--- config.mk ---
export PLATFORM = asap7
export DESIGN_NAME = wino_atza_stream
export DESIGN_NICKNAME = d
export VERILOG_FILES = /design/src/rtl/wino_pkg.sv /design/src/rtl/wino_row_a.sv /design/src/rtl/wino_atza_stream.sv
export SDC_FILE = /design/constraint.sdc
export NUM_CORES = 1
export LEC_CHECK = 0
export BUFFER_PORTS_ARGS = -buffer_cell BUFx4_ASAP7_75t_R
export CORE_UTILIZATION = 40
export CORNER = TC
export DETAILED_ROUTE_END_ITERATION = 8
export SETUP_SLACK_MARGIN = 2.0
export SKIP_LAST_GASP = 1
export SLEW_MARGIN = 10
export SYNTH_ARGS = -nofsm -noshare
export SYNTH_HDL_FRONTEND = slang
export SYNTH_SLANG_ARGS = --single-unit
--- constraint.sdc ---
# times in ps, capacitances in fF
create_clock -name clk -period 904 [get_ports clk]
set_input_delay 45.2 -clock clk [delete_from_list [all_inputs] [get_ports clk]]
set_output_delay 45.2 -clock clk [all_outputs]
set_load 5 [all_outputs]
--- src/rtl/wino_pkg.sv ---
// Shared constants and types for the Winograd F(2x2,3x3) output-transform stream.
package wino_pkg;

  localparam int unsigned WINO_ROWS = 4;
  localparam int unsigned WINO_OUT  = 2;

  typedef logic [1:0] row_idx_t;

  // Nine-term sums need four guard bits over the input width.
  function automatic int unsigned wino_min_out_w(input int unsigned data_w);
    return data_w + 4;
  endfunction

endpackage

--- src/rtl/wino_row_a.sv ---
// Combinational row transform Z[r]·A: a = z0+z1+z2, b = z1-z2-z3 at the widened output width.
module wino_row_a #(
  parameter int unsigned DATA_W = 20,
  parameter int unsigned OUT_W  = 24
) (
  input  logic [DATA_W-1:0] din0_i,
  input  logic [DATA_W-1:0] din1_i,
  input  logic [DATA_W-1:0] din2_i,
  input  logic [DATA_W-1:0] din3_i,
  output logic [OUT_W-1:0]  a_o,
  output logic [OUT_W-1:0]  b_o
);

  logic signed [OUT_W-1:0] z0, z1, z2, z3;

  assign z0 = OUT_W'($signed(din0_i));
  assign z1 = OUT_W'($signed(din1_i));
  assign z2 = OUT_W'($signed(din2_i));
  assign z3 = OUT_W'($signed(din3_i));

  assign a_o = z0 + z1 + z2;
  assign b_o = z1 - z2 - z3;

endmodule

--- src/rtl/wino_atza_stream.sv ---
// Streaming Winograd output transform: four row beats of Z in, one 2x2 tile Y = AT·Z·A out.
module wino_atza_stream
  import wino_pkg::*;
#(
  parameter int unsigned DATA_W = 20,
  parameter int unsigned OUT_W  = wino_min_out_w(DATA_W)
) (
  input  logic              clk,
  input  logic              rst_n,
  input  logic              clear,
  input  logic              in_valid,
  output logic              in_ready,
  input  logic [DATA_W-1:0] din0,
  input  logic [DATA_W-1:0] din1,
  input  logic [DATA_W-1:0] din2,
  input  logic [DATA_W-1:0] din3,
  output logic              out_valid,
  input  logic              out_ready,
  output logic [OUT_W-1:0]  dout0,
  output logic [OUT_W-1:0]  dout1,
  output logic [OUT_W-1:0]  dout2,
  output logic [OUT_W-1:0]  dout3
);

  localparam row_idx_t LastRow = row_idx_t'(WINO_ROWS - 1);

  row_idx_t                row_q, row_d;
  logic signed [OUT_W-1:0] acc0_q [WINO_OUT];
  logic signed [OUT_W-1:0] acc0_d [WINO_OUT];
  logic signed [OUT_W-1:0] acc1_q [WINO_OUT];
  logic signed [OUT_W-1:0] acc1_d [WINO_OUT];
  logic signed [OUT_W-1:0] out_q  [4];
  logic signed [OUT_W-1:0] out_d  [4];
  logic                    out_valid_q, out_valid_d;
  logic signed [OUT_W-1:0] a, b;
  logic                    accept;

  wino_row_a #(
    .DATA_W(DATA_W),
    .OUT_W (OUT_W)
  ) u_row_a (
    .din0_i(din0),
    .din1_i(din1),
    .din2_i(din2),
    .din3_i(din3),
    .a_o   (a),
    .b_o   (b)
  );

  // Only the tile-completing beat needs a free output slot.
  assign in_ready = (row_q != LastRow) | ~out_valid_q | out_ready;
  assign accept   = in_valid & in_ready;

  always_comb begin
    row_d       = row_q;
    acc0_d      = acc0_q;
    acc1_d      = acc1_q;
    out_d       = out_q;
    out_valid_d = out_valid_q;

    if (out_valid_q && out_ready) begin
      out_valid_d = 1'b0;
    end

    if (clear) begin
      row_d       = '0;
      out_valid_d = 1'b0;
      for (int i = 0; i < WINO_OUT; i++) begin
        acc0_d[i] = '0;
        acc1_d[i] = '0;
      end
    end else if (accept) begin
      row_d = row_q + row_idx_t'(1);
      case (row_q)
        2'd0: begin
          acc0_d[0] = a;
          acc0_d[1] = b;
          acc1_d[0] = '0;
          acc1_d[1] = '0;
        end
        2'd1: begin
          acc0_d[0] = acc0_q[0] + a;
          acc0_d[1] = acc0_q[1] + b;
          acc1_d[0] = acc1_q[0] + a;
          acc1_d[1] = acc1_q[1] + b;
        end
        2'd2: begin
          acc0_d[0] = acc0_q[0] + a;
          acc0_d[1] = acc0_q[1] + b;
          acc1_d[0] = acc1_q[0] - a;
          acc1_d[1] = acc1_q[1] - b;
        end
        default: begin
          acc1_d[0]   = acc1_q[0] - a;
          acc1_d[1]   = acc1_q[1] - b;
          out_d[0]    = acc0_q[0];
          out_d[1]    = acc0_q[1];
          out_d[2]    = acc1_q[0] - a;
          out_d[3]    = acc1_q[1] - b;
          out_valid_d = 1'b1;
        end
      endcase
    end
  end

  always_ff @(posedge clk or negedge rst_n) begin
    if (!rst_n) begin
      row_q       <= '0;
      out_valid_q <= 1'b0;
      for (int i = 0; i < WINO_OUT; i++) begin
        acc0_q[i] <= '0;
        acc1_q[i] <= '0;
      end
      for (int i = 0; i < 4; i++) begin
        out_q[i] <= '0;
      end
    end else begin
      row_q       <= row_d;
      out_valid_q <= out_valid_d;
      acc0_q      <= acc0_d;
      acc1_q      <= acc1_d;
      out_q       <= out_d;
    end
  end

  assign out_valid = out_valid_q;
  assign dout0     = out_q[0];
  assign dout1     = out_q[1];
  assign dout2     = out_q[2];
  assign dout3     = out_q[3];

endmodule

# Word level (Yosys, flattened, before mapping)

Cells that the tools add are included.

Register bits: 195
Latch bits: 0
Bits in writable memories: 0
ROM bits: 0
Bits of input ports: 85
Output and inout bits: 98
Word-level logic and storage cells: 50
Memories: 0

Add/sub/neg operators: 11
Multipliers: 0
Div/mod/pow operators: 0
Order comparisons: 0
Equal/unequal tests: 3
Shift-type cells: 0
Muxes and demuxes: 12
Bitwise gates (word level): 6
Reduce and logical (&&, ||, !) cells: 8

Operators with widths:

| kind                                          | number |
|---|---|
| 2-to-1 mux 48 bit                             | 4 |
| case mux 48 bit (2 select lines)              | 2 |
| adder 24 bit                                  | 4 |
| subtractor 24 bit                             | 2 |
| adder 21 x 20 -> 22 bit                       | 1 |
| subtractor 21 x 20 -> 22 bit                  | 1 |
| adder 20 x 20 -> 21 bit                       | 1 |
| subtractor 20 x 20 -> 21 bit                  | 1 |
| 2-to-1 mux 1 bit                              | 4 |
| 2-to-1 mux 2 bit                              | 2 |
| NOT 1 bit                                     | 3 |
| AND reduction 3 bit                           | 1 |
| nonzero test 3 bit                            | 1 |
| OR reduction 3 bit                            | 1 |
| adder 2 x 1 -> 2 bit, second input constant   | 1 |
| == test 2 x 1 -> 1 bit, second input constant | 1 |
| == test 2 bit, second input constant          | 1 |
| logical NOT 2 bit                             | 1 |
| inequality test 2 bit, second input constant  | 1 |
| OR 1 bit                                      | 2 |
| AND reduction 2 bit                           | 1 |
| nonzero test 2 bit                            | 1 |
| OR reduction 2 bit                            | 1 |
| AND 1 bit                                     | 1 |
| logical AND 1 bit                             | 1 |

# Logic depth before layout (Yosys ltp)

Gate-level depths: netlist of the first run.

Word-level depth: 6
Depth in mapped cells: 21
Gate-level depth less buffers: 21

# By module

A second synthesis of the first run with hierarchy kept.

Cells, all modules: 2454
Area, all modules: 307.244 sq um

By module, submodules not included:

| module           | instances | cells each | area an instance (sq um) | sequential area each (sq um) |
|---|---|---|---|---|
| wino_atza_stream | 1         | 2057       | 259.626                  | 73.921 |
| wino_row_a       | 1         | 397        | 47.618                   | 0.000 |

# Least setup slack after synthesis of the first run

No wires, ideal clock.

Kind: input-to-reg
From: in din1[1]
To: reg acc0_q[45] in the netlist's numbering
Library setup time: 26.8 ps
Arrival: 763.2 ps
Data required time: 877.2 ps
Path slack: 114.0 ps
Stages: 19
Buffers on the path: 0
Cells stage by stage: INVx1 > FAx1 > AND2x2 > INVx1 > FAx1 > FAx1 > FAx1 > FAx1 > OR3x1 > AO221x1 > AO21x1 > AOI22x1 > AOI221x1 > OA21x2 > OA21x2 > XOR2x2 > AND2x2 > XNOR2x2 > OAI22x1

Cells in the longest elaborated chain, start to end: 6

Ends and longest elaborated chain:

| item                                 | RTL line                                       | RTL |
|---|---|---|
| start, declared                      | wino_atza_stream.sv:14                         | `input logic [DATA_W-1:0] din1,` |
| adder 20 x 20 -> 21 bit (*)          | wino_row_a.sv:21                               | `assign a_o = z0 + z1 + z2;` |
| adder 21 x 20 -> 22 bit (*)          | wino_row_a.sv:21                               |  |
| adder 24 bit                         | wino_atza_stream.sv:82, wino_atza_stream.sv:88 |  |
| case mux 48 bit (2 select lines) (*) | wino_atza_stream.sv:74                         | `case (row_q)` |
| 2-to-1 mux 48 bit (*)                | wino_atza_stream.sv:72                         | `end else if (accept) begin` |
| 2-to-1 mux 48 bit (*)                | wino_atza_stream.sv:65                         | `if (clear) begin` |
| end signal, assigned by index        | wino_atza_stream.sv:111                        | `acc0_q[i] <= '0;` |
| end signal, assigned                 | wino_atza_stream.sv:120                        | `acc0_q <= acc0_d;` |
| end, declared                        | wino_atza_stream.sv:28                         | `logic signed [OUT_W-1:0] acc0_q [WINO_OUT];` |

Mark *: on every way between the ends. The rest lies on a longest branch, timed or not. The select of a mux whose other input is x is not followed.
A chain may end at the register's enable or synchronous reset.

# Worst setup path after layout of the first run

Ends and elaborated chain as after synthesis.

==> results of run 1 <==
[per-stage QoR]
stage	worst slack, ps	cell area [um^2]	hold slack [ps]	util
after floorplan	114.0	326.6	24.04	-
after global placement	13.09	346.0	58.44	0.4380
after detailed placement	7.279	346.0	58.00	0.4380
after CTS	92.62	354.6	0.5808	0.4488
after global routing	61.86	354.6	1.300	0.4488
final	88.70	354.6	6.189	0.4488
[cell type report]
class                      instances  area (um^2)
tie                              195        8.529
inverter                         286        12.52
fill                            4094        435.4
sequential                       195        73.92
timing repair buffer             214        21.62
tap                              261        7.611
multi-input combinational       1838        222.1
clock buffer                      19        5.715
clock inverter                    13        2.537
[registers in the layout (all words and copies together), names as in the netlist]
signal,count
acc0_q,48
acc1_q,48
dout0,24
dout1,24
dout2,24
dout3,24
row_q,2
out_valid,1
[power by group]
part           total [mW]  internal (mW)  switching [mW]
logic                1.35          0.647           0.702
clock network       0.274          0.145           0.129
registers           0.316          0.265          0.0513
total                1.94           1.06           0.882
[metal layers]
layer | up-vias | global-route usage
M4 | 202 | 0.02972
M6 | 0 | 0
M5 | 0 | 0.02055
M2 | 13900 | 0.2563
M3 | 1449 | 0.2316
M7 | - | 0
M1 | 8792 | -
[how the worst min path moves through the flow]
stage,startpoint,endpoint,cells past startpoint
final,out_ready,out_valid$_DFF_PN0_,4
after global routing,out_ready,out_valid$_DFF_PN0_,4
after CTS,out_ready,out_valid$_DFF_PN0_,4
after detailed placement,rst_n,dout0[21]$_DFFE_PN0P_,1
after global placement,rst_n,dout0[21]$_DFFE_PN0P_,1
after floorplan,rst_n,acc0_q[0]$_DFFE_PN0P_,0
[worst min-delay path, delay by kind of cell]
kind / cells / cell delay, ps
AOI/OAI and AO/OA: 1 / 8
buffers and inverters: 2 / 36
and+or+nand+nor: 1 / 18
[layout by cell type (no fill, tap or decap), types with 23 or more instances in the layout]
master / instances
INVx1: 285
DFFASRHQNx1: 195
TIEHIx1: 195
XNOR2x2: 181
BUFx4: 181
AO21x1: 178
OA21x2: 170
NAND2x1: 167
AND2x2: 128
MAJx2: 98
OR3x1: 86
OR2x2: 78
XOR2x2: 62
AND3x1: 62
FAx1: 57
AO22x1: 54
OA211x2: 50
OAI22x1: 48
NOR2x1: 39
AOI21x1: 39
OR4x1: 33
OAI21x1: 32
AO32x1: 26
OA31x2: 24
BUFx3: 23
[repair_timing]
action	in CTS	in global routing
hold buffers	4	0
setup buffers	0	0
hold endpoints to repair	43	0
endpoints found under the setup margin	0	0
[cell families (layout without fill, tap and decap cells)]
| logic type | Yosys count | after routing | synth area share |
|---|---|---|---|
| flip-flops | 195 | 195 | 0.2323 |
| adder cells (fa/ha/maj) | 158 | 158 | 0.07836 |
| buffers and inverters | 398 | 532 | 0.06934 |
| AO/OA/AOI/OAI | 759 | 759 | 0.2942 |
| other | 1 | 195 | 0.0001375 |
| XOR/XNOR | 263 | 263 | 0.1335 |
| AND/OR/NAND/NOR | 658 | 658 | 0.1921 |
==> summary.md, run 1 <==
| Metric | Value |
|---|---|
| Most frequent CP cell | `FAx1` |
| Share of the synthesized area in the top cell type | `0.2323` |
| CP required | `959 ps` |
| M3 routed WL | `4.250 mm` |
| Achievable Freq | `1227 MHz` |
| WP buf/inv | `3` |
| Synth Warn # | `1` |
| Synth top area cells | `DFFASRHQNx1, XNOR2x2, OA21x2` |
| Die width | `30.20 um` |
| GR Util All Layers | `0.1109` |
| Top-count cell post-synth | `INVx1` |
| Worst skew pair latency | `87 ps` |
| # DRC | `0` |
| DIE AREA | `912.2 um^2` |
| Htree depth | `4` |
| Number of cell rows | `104` |
| Reg2Reg Depth | `18` |
| Largest net degree at the start of global routing | `78` |
| I/O Pins | `183` |
| Most used DFF post-synth | `DFFASRHQNx1` |
| Setup TNS | `0 ps` |
| Synthesized flop and latch total | `195` |
| Area delta synth->final | `11.45%` |
| DR WL M4 | `813 um` |
| WP depth | `20` |
| Initial Utilization | `0.4027` |
| Vias | `24.34k` |
| Crit path from | `din1[1]` |
| Final HPWL DP | `6.496 mm` |
| CP Capture Type | `flip-flop` |
| TritonCTS clock tree | `built` |
| Startpoint class of the critical path | `primary input` |
| Power, Total | `1.940 mW` |
| Critical Path Max Stage Delay | `167 ps` |
| Vias in the first global route | `21.93k` |
| Core footprint | `790.0 um^2` |
| Max-Cap Viols | `0` |
| Critical R2R Launch | `acc0_q[0]$_DFFE_PN0P_` |
| Critical path class | `primary input to flip-flop` |
| Share of cells above drive strength 1 | `0.4116` |
| ANT cells | `0` |
| Mean area per synthesized cell | `0.1308 um^2` |
| First-pass GRT wire length | `12.57 mm` |
| CTS resizes | `0` |
| PwrDens | `5472 nW/um^2` |
| Worst-Margin Slew | `270.6 ps` |
| CTS sink count | `195` |
| Uppermost layer routed | `M5` |
| CP max FO | `4` |
| WL per Instance | `2.792 um` |
| GPL Wtd Cong | `0.6162` |
| Synth cell count leaders | `INVx1, DFFASRHQNx1, XNOR2x2` |
| Post-Layout Cell Count | `3021` |
| Worst r2r dst | `acc0_q[18]$_DFFE_PN0P_` |
| Initial DRC count | `732` |
| Clk root buf | `BUFx8` |
| Skew final | `9.085 ps` |
| Hold Violations, Final | `0` |
| Slowest cell on crit path | `FAx1` |
| Via density | `8.058` |
| Seq/Total Area, Yosys | `0.2323` |
| Final period util | `0.9019` |
| Worst VDD drop | `0.002285 V` |
| Length of routed wiring on M2 | `3.176 mm` |
| Total congestion overflow | `0` |
| Post-Route WL | `8.434 mm` |
| TritonCTS Buffers | `17` |
| RSZ-0062 raised after global routing | `no` |
| FFs w/ async S/R, synth | `1.000` |
| Top Family by Delay on Critical Path | `adder cells` |
| Worst path cell trace | `BUFx4, INVx1, FAx1, AND2x2, INVx1, FAx1, FAx1, FAx1, FAx1, OR3x1, AO221x1, AO21x1, AOI22x1, AOI221x1, OA21x2, OA21x2, XOR2x2, AND2x2, XNOR2x2, OAI22x1` |
| Worst setup path end | `acc0_q[45]$_DFFE_PN0P_` |
| FF-to-FF setup slack | `270 ps` |
| Worst min path class | `primary input to flip-flop` |
| Setup violators final | `0` |
| Port Buf Inserts | `182` |
| Final ANT Viol Nets | `0` |
| Cell Area, Synth | `318.2 um^2` |
| Cell accounting for the most synthesized area | `DFFASRHQNx1` |
| Crit path DAT | `870 ps` |
| TritonRoute pass-1 iters | `4` |
| Clk slew on worst S/H paths | `16 ps` |
| Run status | `complete, no violations` |
| Minimum clock period after layout | `815.3 ps` |
| Pins Over Slew Limit | `0` |
| Clock buffer depth | `2` |
| Overall die height | `30.20 um` |
| Headroom to the max-slew limit | `0.1543` |
| Placed Cells | `2985` |
| Cells after synthesis | `2432` |
| Netlist cell types | `61` |
| Lkg Pwr | `267.6 nW` |
| # nets final | `2889` |
Power figures use the tool's default switching activity.
==> run 2: changes to the inputs <==
Settings changed: CORE_UTILIZATION 40 to 55, PLACE_DENSITY from default to 0.76, REMOVE_ABC_BUFFERS from default to 1.
==> run 2 against run 1 <==
First-iteration DRC count shrank 29%. Register-to-register slack worse by 6 ps. Clock-buffer cell count increased by 6. Wire length is 9.6% lower. Sequential cell count unchanged. Critical path type unchanged. Global-route usage up 2.2 points. Largest cell class unchanged.
==> summary.md, run 2 (same netlist as run 1, synthesis figures left out) <==
| Metric | Value |
|---|---|
| Filler instances | `3015 (was 4094)` |
| CP max FO | `4 (unchanged)` |
| Port Buf Inserts | `182 (unchanged)` |
| Largest net degree at the start of global routing | `87 (was 78)` |
| M4 usage | `0.04050 (was 0.02972)` |
| First-pass GRT wire length | `11.58 mm (was 12.57 mm)` |
| TritonRoute pass-1 iters | `4 (unchanged)` |
| Pins Over Slew Limit | `0 (unchanged)` |
| PwrDens | `5503 nW/um^2 (was 5472 nW/um^2)` |
| Final ANT Viol Nets | `0 (unchanged)` |
| Minimum clock period after layout | `816.0 ps (was 815.3 ps)` |
| Pre-CTS setup slack | `12.75 ps (was 7.279 ps)` |
| Final Worst Setup Slack | `87.98 ps (was 88.70 ps)` |
| Setup TNS | `0 ps (unchanged)` |
| # nets final | `2883 (was 2889)` |
| Worst skew pair latency | `91 ps (was 87 ps)` |
| Top Family by Delay on Critical Path | `adder cells (unchanged)` |
| DIE AREA | `678.7 um^2 (was 912.2 um^2)` |
| Run status | `complete, no violations (unchanged)` |
| Vias in the first global route | `21.84k (was 21.93k)` |
| CTS sink count | `195 (unchanged)` |
| CTS resizes | `0 (unchanged)` |
| Clock buffer depth | `2 (unchanged)` |
| Headroom to the max-slew limit | `0.2690 (was 0.1543)` |
| Post-CTS setup buffer count | `0 (unchanged)` |
| Post-Route WL | `7.621 mm (was 8.434 mm)` |
| Commonest non-fill, non-tap cell in the layout | `INVx1 (unchanged)` |
| Lkg Pwr | `266.2 nW (was 267.6 nW)` |
| Die width | `26.05 um (was 30.20 um)` |
| Final Core Density | `0.6156 (was 0.4488)` |
| CP required | `957 ps (was 959 ps)` |
| # DRC | `0 (unchanged)` |
| Hold Violations, Final | `0 (unchanged)` |
| Global Route M3 Usage | `0.2734 (was 0.2316)` |
| Setup violators final | `0 (unchanged)` |
| I/O Pins | `183 (unchanged)` |
| FF-to-FF setup slack | `264 ps (was 270 ps)` |
| Via density | `8.331 (was 8.058)` |
| Core footprint | `569.7 um^2 (was 790.0 um^2)` |
| Worst-Margin Slew | `233.9 ps (was 270.6 ps)` |
| Placed Cells | `2891 (was 2985)` |
| Share of cells above drive strength 1 | `0.4103 (was 0.4116)` |
| TritonCTS Buffers | `17 (unchanged)` |
| GR Util All Layers | `0.1334 (was 0.1109)` |
| Final HPWL DP | `5.736 mm (was 6.496 mm)` |
| WL per Instance | `2.601 um (was 2.792 um)` |
| Critical path class | `primary input to flip-flop (unchanged)` |
| Worst path cell trace | `BUFx4, INVx1, FAx1, AND2x2, INVx1, FAx1, FAx1, FAx1, FAx1, OR3x1, AO221x1, AO21x1, AOI22x1, AOI221x1, OA21x2, OA21x2, XOR2x2, AND2x2, XNOR2x2, OAI22x1 (unchanged)` |
| Clk root buf | `BUFx8 (unchanged)` |
| Vias | `24.41k (was 24.34k)` |
| Slowest cell on crit path | `FAx1 (unchanged)` |
| Worst VDD drop | `0.001802 V (was 0.002285 V)` |
| Grt M2 use | `0.3106 (was 0.2563)` |
| Achievable Freq | `1225 MHz (was 1227 MHz)` |
| Startpoint class of the critical path | `primary input (unchanged)` |
| Area delta synth->final | `10.23% (was 11.45%)` |
| TritonCTS clock tree | `built (unchanged)` |
| Crit path DAT | `869 ps (was 870 ps)` |
| RSZ-0062 raised after global routing | `no (unchanged)` |
| Overall die height | `26.05 um (was 30.20 um)` |
| Clk slew on worst S/H paths | `17 ps (was 16 ps)` |
| Initial DRC count | `519 (was 732)` |
| Fin Hold WS | `15.11 ps (was 6.189 ps)` |
| Total congestion overflow | `0 (unchanged)` |
| Htree depth | `4 (unchanged)` |
| Skew final | `14.27 ps (was 9.085 ps)` |
| Grt peak-use layer | `M2 (unchanged)` |
| Critical Path Max Stage Delay | `163 ps (was 167 ps)` |
| Worst min path class | `primary input to asynchronous set/reset pin (was primary input to flip-flop)` |
| Most frequent CP cell | `FAx1 (unchanged)` |
| WP buf/inv | `3 (unchanged)` |
| Final period util | `0.9027 (was 0.9019)` |
| Post-Layout Cell Count | `2930 (was 3021)` |
| Number of cell rows | `88 (was 104)` |
| Max-Cap Viols | `0 (unchanged)` |
| Top flop regs | `acc0_q (48), acc1_q (48) (unchanged)` |
| Initial Utilization | `0.5585 (was 0.4027)` |
| Commonest cells after routing, fill and taps aside | `INVx1, DFFASRHQNx1, TIEHIx1, XNOR2x2, BUFx4 (unchanged)` |
| ANT cells | `0 (unchanged)` |
| CP Capture Type | `flip-flop (unchanged)` |
| Hold-fix buffers, CTS | `5 (was 4)` |
| GPL Wtd Cong | `0.6320 (was 0.6162)` |
[run 2: stage by stage]
step | power [mW] | cell area [um^2]
final | 1.930 | 350.7
after CTS | 1.926 | 350.5
after global placement | 1.633 | 342.5
after detailed placement | 1.649 | 342.5
after floorplan | 1.452 | 317.1
after global routing | 1.993 | 350.7
[run 2: final cells by class]
class | instances | area (um^2) | area share
clock buffer | 25 | 6.751 | 0.01925
clock inverter | 7 | 0.8894 | 0.002536
inverter | 286 | 12.52 | 0.03571
multi-input combinational | 1838 | 222.1 | 0.6334
sequential | 195 | 73.92 | 0.2108
tap | 176 | 5.132 | 0.01463
tie | 195 | 8.529 | 0.02432
timing repair buffer | 208 | 20.82 | 0.05937
[run 2: worst register-to-register path, delay by kind of cell, from the launching register on]
kind            cells  stage delay [ps]
fa+ha+maj           5              175
buf+inv             4               92
compound gates      5              189
flops               1               63
simple gates        4              103
[run 2: final timing paths]
check | depth (start not counted) | start | to
setup / recovery | 20 | din1[1] | acc0_q[45]$_DFFE_PN0P_
hold / removal | 4 | rst_n | out_valid$_DFF_PN0_
setup reg to reg | 18 | acc0_q[0]$_DFFE_PN0P_ | acc0_q[18]$_DFFE_PN0P_
hold reg to reg | 1 | dout3[23]$_DFFE_PN0P_ | dout3[23]$_DFFE_PN0P_
max in group asynchronous | 5 | rst_n | acc1_q[3]$_DFFE_PN0P_
min in group clk | 3 | in_valid | row_q[0]$_DFFE_PN0P_
[run 2: layer usage]
metal,routed length [um],vias up
M1,-,8781
M2,2688,13720
M3,3795,1710
M4,950,182
M5,179,10
M6,5,2
M7,1,-
[run 2: where the power goes]
part	switching, mW	internal, mW	leakage, nW	total [mW]
Clock	0.112	0.161	11.3	0.273
Sequential	0.0516	0.266	29.9	0.317
Combinational	0.694	0.646	225	1.34
==> run 3: changes to the inputs <==
Settings changed: ABC_AREA from default to 1.
==> run 3 against run 2 <==
Final area rose by 8.3%. Wire length is 8.8% higher. Setup slack better by 170 ps. The run now ends with negative hold slack unresolved. Clock power decreased by 7.3%. Sequential cell count unchanged. Clock-buffer cell count shrank 4. Critical path depth up 2. Largest cell class unchanged. Non-clock buffer count is 5 lower. Die area rose by 7.2%.
==> summary.md, run 3 <==
| Metric | Value |
|---|---|
| Run status | `finished, violations left (was complete, no violations)` |
| Failing checks | `negative hold slack` |
| Cells after synthesis | `3020 (was 2432)` |
| Skew final | `10.49 ps (was 14.27 ps)` |
| Overall die height | `26.97 um (was 26.05 um)` |
| Mean area per synthesized cell | `0.1136 um^2 (was 0.1308 um^2)` |
| GR Util All Layers | `0.1370 (was 0.1334)` |
| WL per Instance | `2.323 um (was 2.601 um)` |
| Slowest cell on crit path | `FAx1 (unchanged)` |
| Top-count cell post-synth | `INVx1 (unchanged)` |
| TritonCTS clock tree | `built (unchanged)` |
| FFs w/ async S/R, synth | `1.000 (unchanged)` |
| CP required | `957 ps (about the same)` |
| Cell Area, Synth | `343.0 um^2 (was 318.2 um^2)` |
| Port Buf Inserts | `182 (unchanged)` |
| First-pass GRT wire length | `12.75 mm (was 11.58 mm)` |
| Crit path DAT | `701 ps (was 869 ps)` |
| Commonest cells after routing, fill and taps aside | `INVx1, NOR2x1, NAND2x1, OAI21x1, AOI21x1 (was INVx1, DFFASRHQNx1, TIEHIx1, XNOR2x2, BUFx4)` |
| Top flop regs | `acc0_q (48), acc1_q (48) (unchanged)` |
| Die width | `26.97 um (was 26.05 um)` |
| Dpl cell area | `371.9 um^2 (was 342.5 um^2)` |
| Post-Route WL | `8.290 mm (was 7.621 mm)` |
| WP buf/inv | `4 (was 3)` |
| CP Capture Type | `flip-flop (unchanged)` |
| Headroom to the max-slew limit | `0.1541 (was 0.2690)` |
| FF/Latch Area | `73.92 um^2 (unchanged)` |
| PwrDens | `5140 nW/um^2 (was 5503 nW/um^2)` |
| # DRC | `0 (unchanged)` |
| Initial DRC count | `451 (was 519)` |
| Share of the synthesized area in the top cell type | `0.2155 (was 0.2323)` |
| TritonRoute pass-1 iters | `4 (unchanged)` |
| Most frequent CP cell | `NAND2x1 (was FAx1)` |
| Worst VDD drop | `0.001870 V (was 0.001802 V)` |
| Minimum clock period after layout | `648.6 ps (was 816.0 ps)` |
| ANT cells | `0 (unchanged)` |
| CP max FO | `14 (was 4)` |
| RSZ-0062 raised after global routing | `no (unchanged)` |
| Final period util | `0.7174 (was 0.9027)` |
| Fin Hold WS | `-1.333 ps (was 15.11 ps)` |
| Startpoint class of the critical path | `primary input (unchanged)` |
| Core footprint | `618.4 um^2 (was 569.7 um^2)` |
| Seq/Total Area, Yosys | `0.2155 (was 0.2323)` |
| Critical Path Max Stage Delay | `115 ps (was 163 ps)` |
| Worst-Margin Slew | `270.7 ps (was 233.9 ps)` |
| Hold Violations, Final | `3 (was 0)` |
| Commonest non-fill, non-tap cell in the layout | `INVx1 (unchanged)` |
| Initial Utilization | `0.5547 (was 0.5585)` |
| I/O Pins | `183 (unchanged)` |
| Max-Cap Viols | `0 (unchanged)` |
| Clk slew on worst S/H paths | `15 ps (was 17 ps)` |
| Total congestion overflow | `0 (unchanged)` |
| # nets final | `3514 (was 2883)` |
| Netlist cell types | `39 (was 61)` |
| Htree depth | `4 (unchanged)` |
| TritonCTS Buffers | `17 (unchanged)` |
| CTS resizes | `0 (unchanged)` |
| Final HPWL DP | `6.680 mm (was 5.736 mm)` |
| Vias in the first global route | `24.79k (was 21.84k)` |
| Area delta synth->final | `10.69% (was 10.23%)` |
| Setup TNS | `0 ps (unchanged)` |
| CTS sink count | `195 (unchanged)` |
| Synth cell count leaders | `INVx1, NOR2x1, NAND2x1 (was INVx1, DFFASRHQNx1, XNOR2x2)` |
| Critical path class | `primary input to flip-flop (unchanged)` |
| Final ANT Viol Nets | `0 (unchanged)` |
| Achievable Freq | `1542 MHz (was 1225 MHz)` |
| Clock buffer depth | `2 (unchanged)` |
| Most used DFF post-synth | `DFFASRHQNx1 (unchanged)` |
| Post-CTS setup buffer count | `0 (unchanged)` |
| Number of cell rows | `92 (was 88)` |
| Filler instances | `3308 (was 3015)` |
| Cell accounting for the most synthesized area | `DFFASRHQNx1 (unchanged)` |
| GPL Wtd Cong | `0.6662 (was 0.6320)` |
| Worst skew pair latency | `87 ps (was 91 ps)` |
| Power, Total | `1.952 mW (was 1.930 mW)` |
| Vias | `26.40k (was 24.41k)` |
| Area of the multi-input gates | `237.4 um^2 (was 222.1 um^2)` |
| Synthesized flop and latch total | `195 (unchanged)` |
| Lkg Pwr | `279.8 nW (was 266.2 nW)` |
| Setup violators final | `0 (unchanged)` |
| Largest net degree at the start of global routing | `122 (was 87)` |
| Via density | `7.399 (was 8.331)` |
| Share of cells above drive strength 1 | `0.1811 (was 0.4103)` |
| Clk root buf | `BUFx8 (unchanged)` |
| Worst path cell trace | `BUFx4, INVx1, FAx1, AOI21x1, INVx2, NAND2x2, OAI21x1, AOI21x1, OAI21x1, NAND2x1, NAND2x1, OAI21x1, XOR2x2, NAND2x1, INVx1, NAND2x1, NOR2x1, NAND2x1, NAND3x1, AOI21x1, NOR2x1, OAI21x1 (was BUFx4, INVx1, FAx1, AND2x2, INVx1, FAx1, FAx1, FAx1, FAx1, OR3x1, AO221x1, AO21x1, AOI22x1, AOI221x1, OA21x2, OA21x2, XOR2x2, AND2x2, XNOR2x2, OAI22x1)` |
| Hold-fix buffers, CTS | `5 (unchanged)` |
| Synth top area cells | `DFFASRHQNx1, NOR2x1, OAI21x1 (was DFFASRHQNx1, XNOR2x2, OA21x2)` |
| Top Family by Delay on Critical Path | `compound AO/OA/AOI/OAI gates (was adder cells)` |
| Pins Over Slew Limit | `0 (unchanged)` |
| Worst min path class | `primary input to asynchronous set/reset pin (unchanged)` |
| Synth Warn # | `1 (unchanged)` |
| DIE AREA | `727.5 um^2 (was 678.7 um^2)` |
| Final instance area | `379.7 um^2 (was 350.7 um^2)` |
| Final Core Density | `0.6140 (was 0.6156)` |
[run 3: cell types whose count changed after synthesis, sizes merged, moves of 71 or more]
cell	before	now
NOR2	39	406
OAI21	32	270
XOR2	63	148
OA21	170	43
NAND2	169	366
MAJ	101	24
INV	286	603
OR2	82	11
XNOR2	200	21
AOI21	39	265
[run 3: layer usage]
metal / global-route usage / wire (um) / up-vias / share of wire
M5: 0.04277 / 353 / 2 / 0.043
M1: - / - / 9979 / -
M2: 0.2904 / 2743 / 14520 / 0.33
M7: 0 / 0 / - / 0
M6: 0 / 0 / 0 / 0
M3: 0.3004 / 4367 / 1651 / 0.53
M4: 0.03063 / 825 / 247 / 0.10
[run 3: metrics by stage]
step                std cells  setup slack (ps)
finish                   3568             255.4
CTS                      3567             268.5
global route             3568             240.2
floorplan                3150            -458.6
global placement         3531             196.2
detailed placement       3531             183.3
[run 3: power by group]
part / leakage [nW] / switching (mW) / internal (mW)
Sequential: 33.0 / 0.0434 / 0.278
Combinational: 237 / 0.859 / 0.518
Clock: 10.2 / 0.112 / 0.141
Total: 280 / 1.01 / 0.937
[run 3: path summary, 6_finish.rpt]
path | startpoint | end | slack [ps] | cells after the start
max | din2[2] | acc1_q[22]$_DFFE_PN0P_ | 255 | 22
min | rst_n | dout0[19]$_DFFE_PN0P_ | -1 | 3
min reg2reg | dout2[16]$_DFFE_PN0P_ | dout2[16]$_DFFE_PN0P_ | 56 | 1
max in group asynchronous | rst_n | dout1[2]$_DFFE_PN0P_ | 799 | 3
max reg2reg | acc1_q[24]$_DFFE_PN0P_ | acc1_q[43]$_DFFE_PN0P_ | 343 | 19
min in group clk | clear | acc1_q[23]$_DFFE_PN0P_ | 7 | 3
[run 3: worst min-delay path, cell delays in order]
cell and delay (ps):
BUFx2 13, BUFx5 23, BUFx6f 37
[run 3: final cells by class]
cell class,count,area share
flip-flops and latches,195,0.1947
tie cells,195,0.02247
well taps,184,0.01413
multi-input cells,2157,0.6252
repair buffers,203,0.05499
clock buffers,21,0.01536
inverters,603,0.07016
clock inverters,10,0.002957
[run 3: cell families (layout without fill, tap and decap cells)]
logic type / after synthesis / count (layout) / share of synthesized area
other cells: 1 / 195 / 0.0001275
xor+xnor: 169 / 169 / 0.07919
compound gates: 895 / 895 / 0.2878
simple gates: 1012 / 1012 / 0.2820
flops: 195 / 195 / 0.2155
fa+ha+maj: 81 / 81 / 0.04310
buf+inv: 667 / 837 / 0.09228
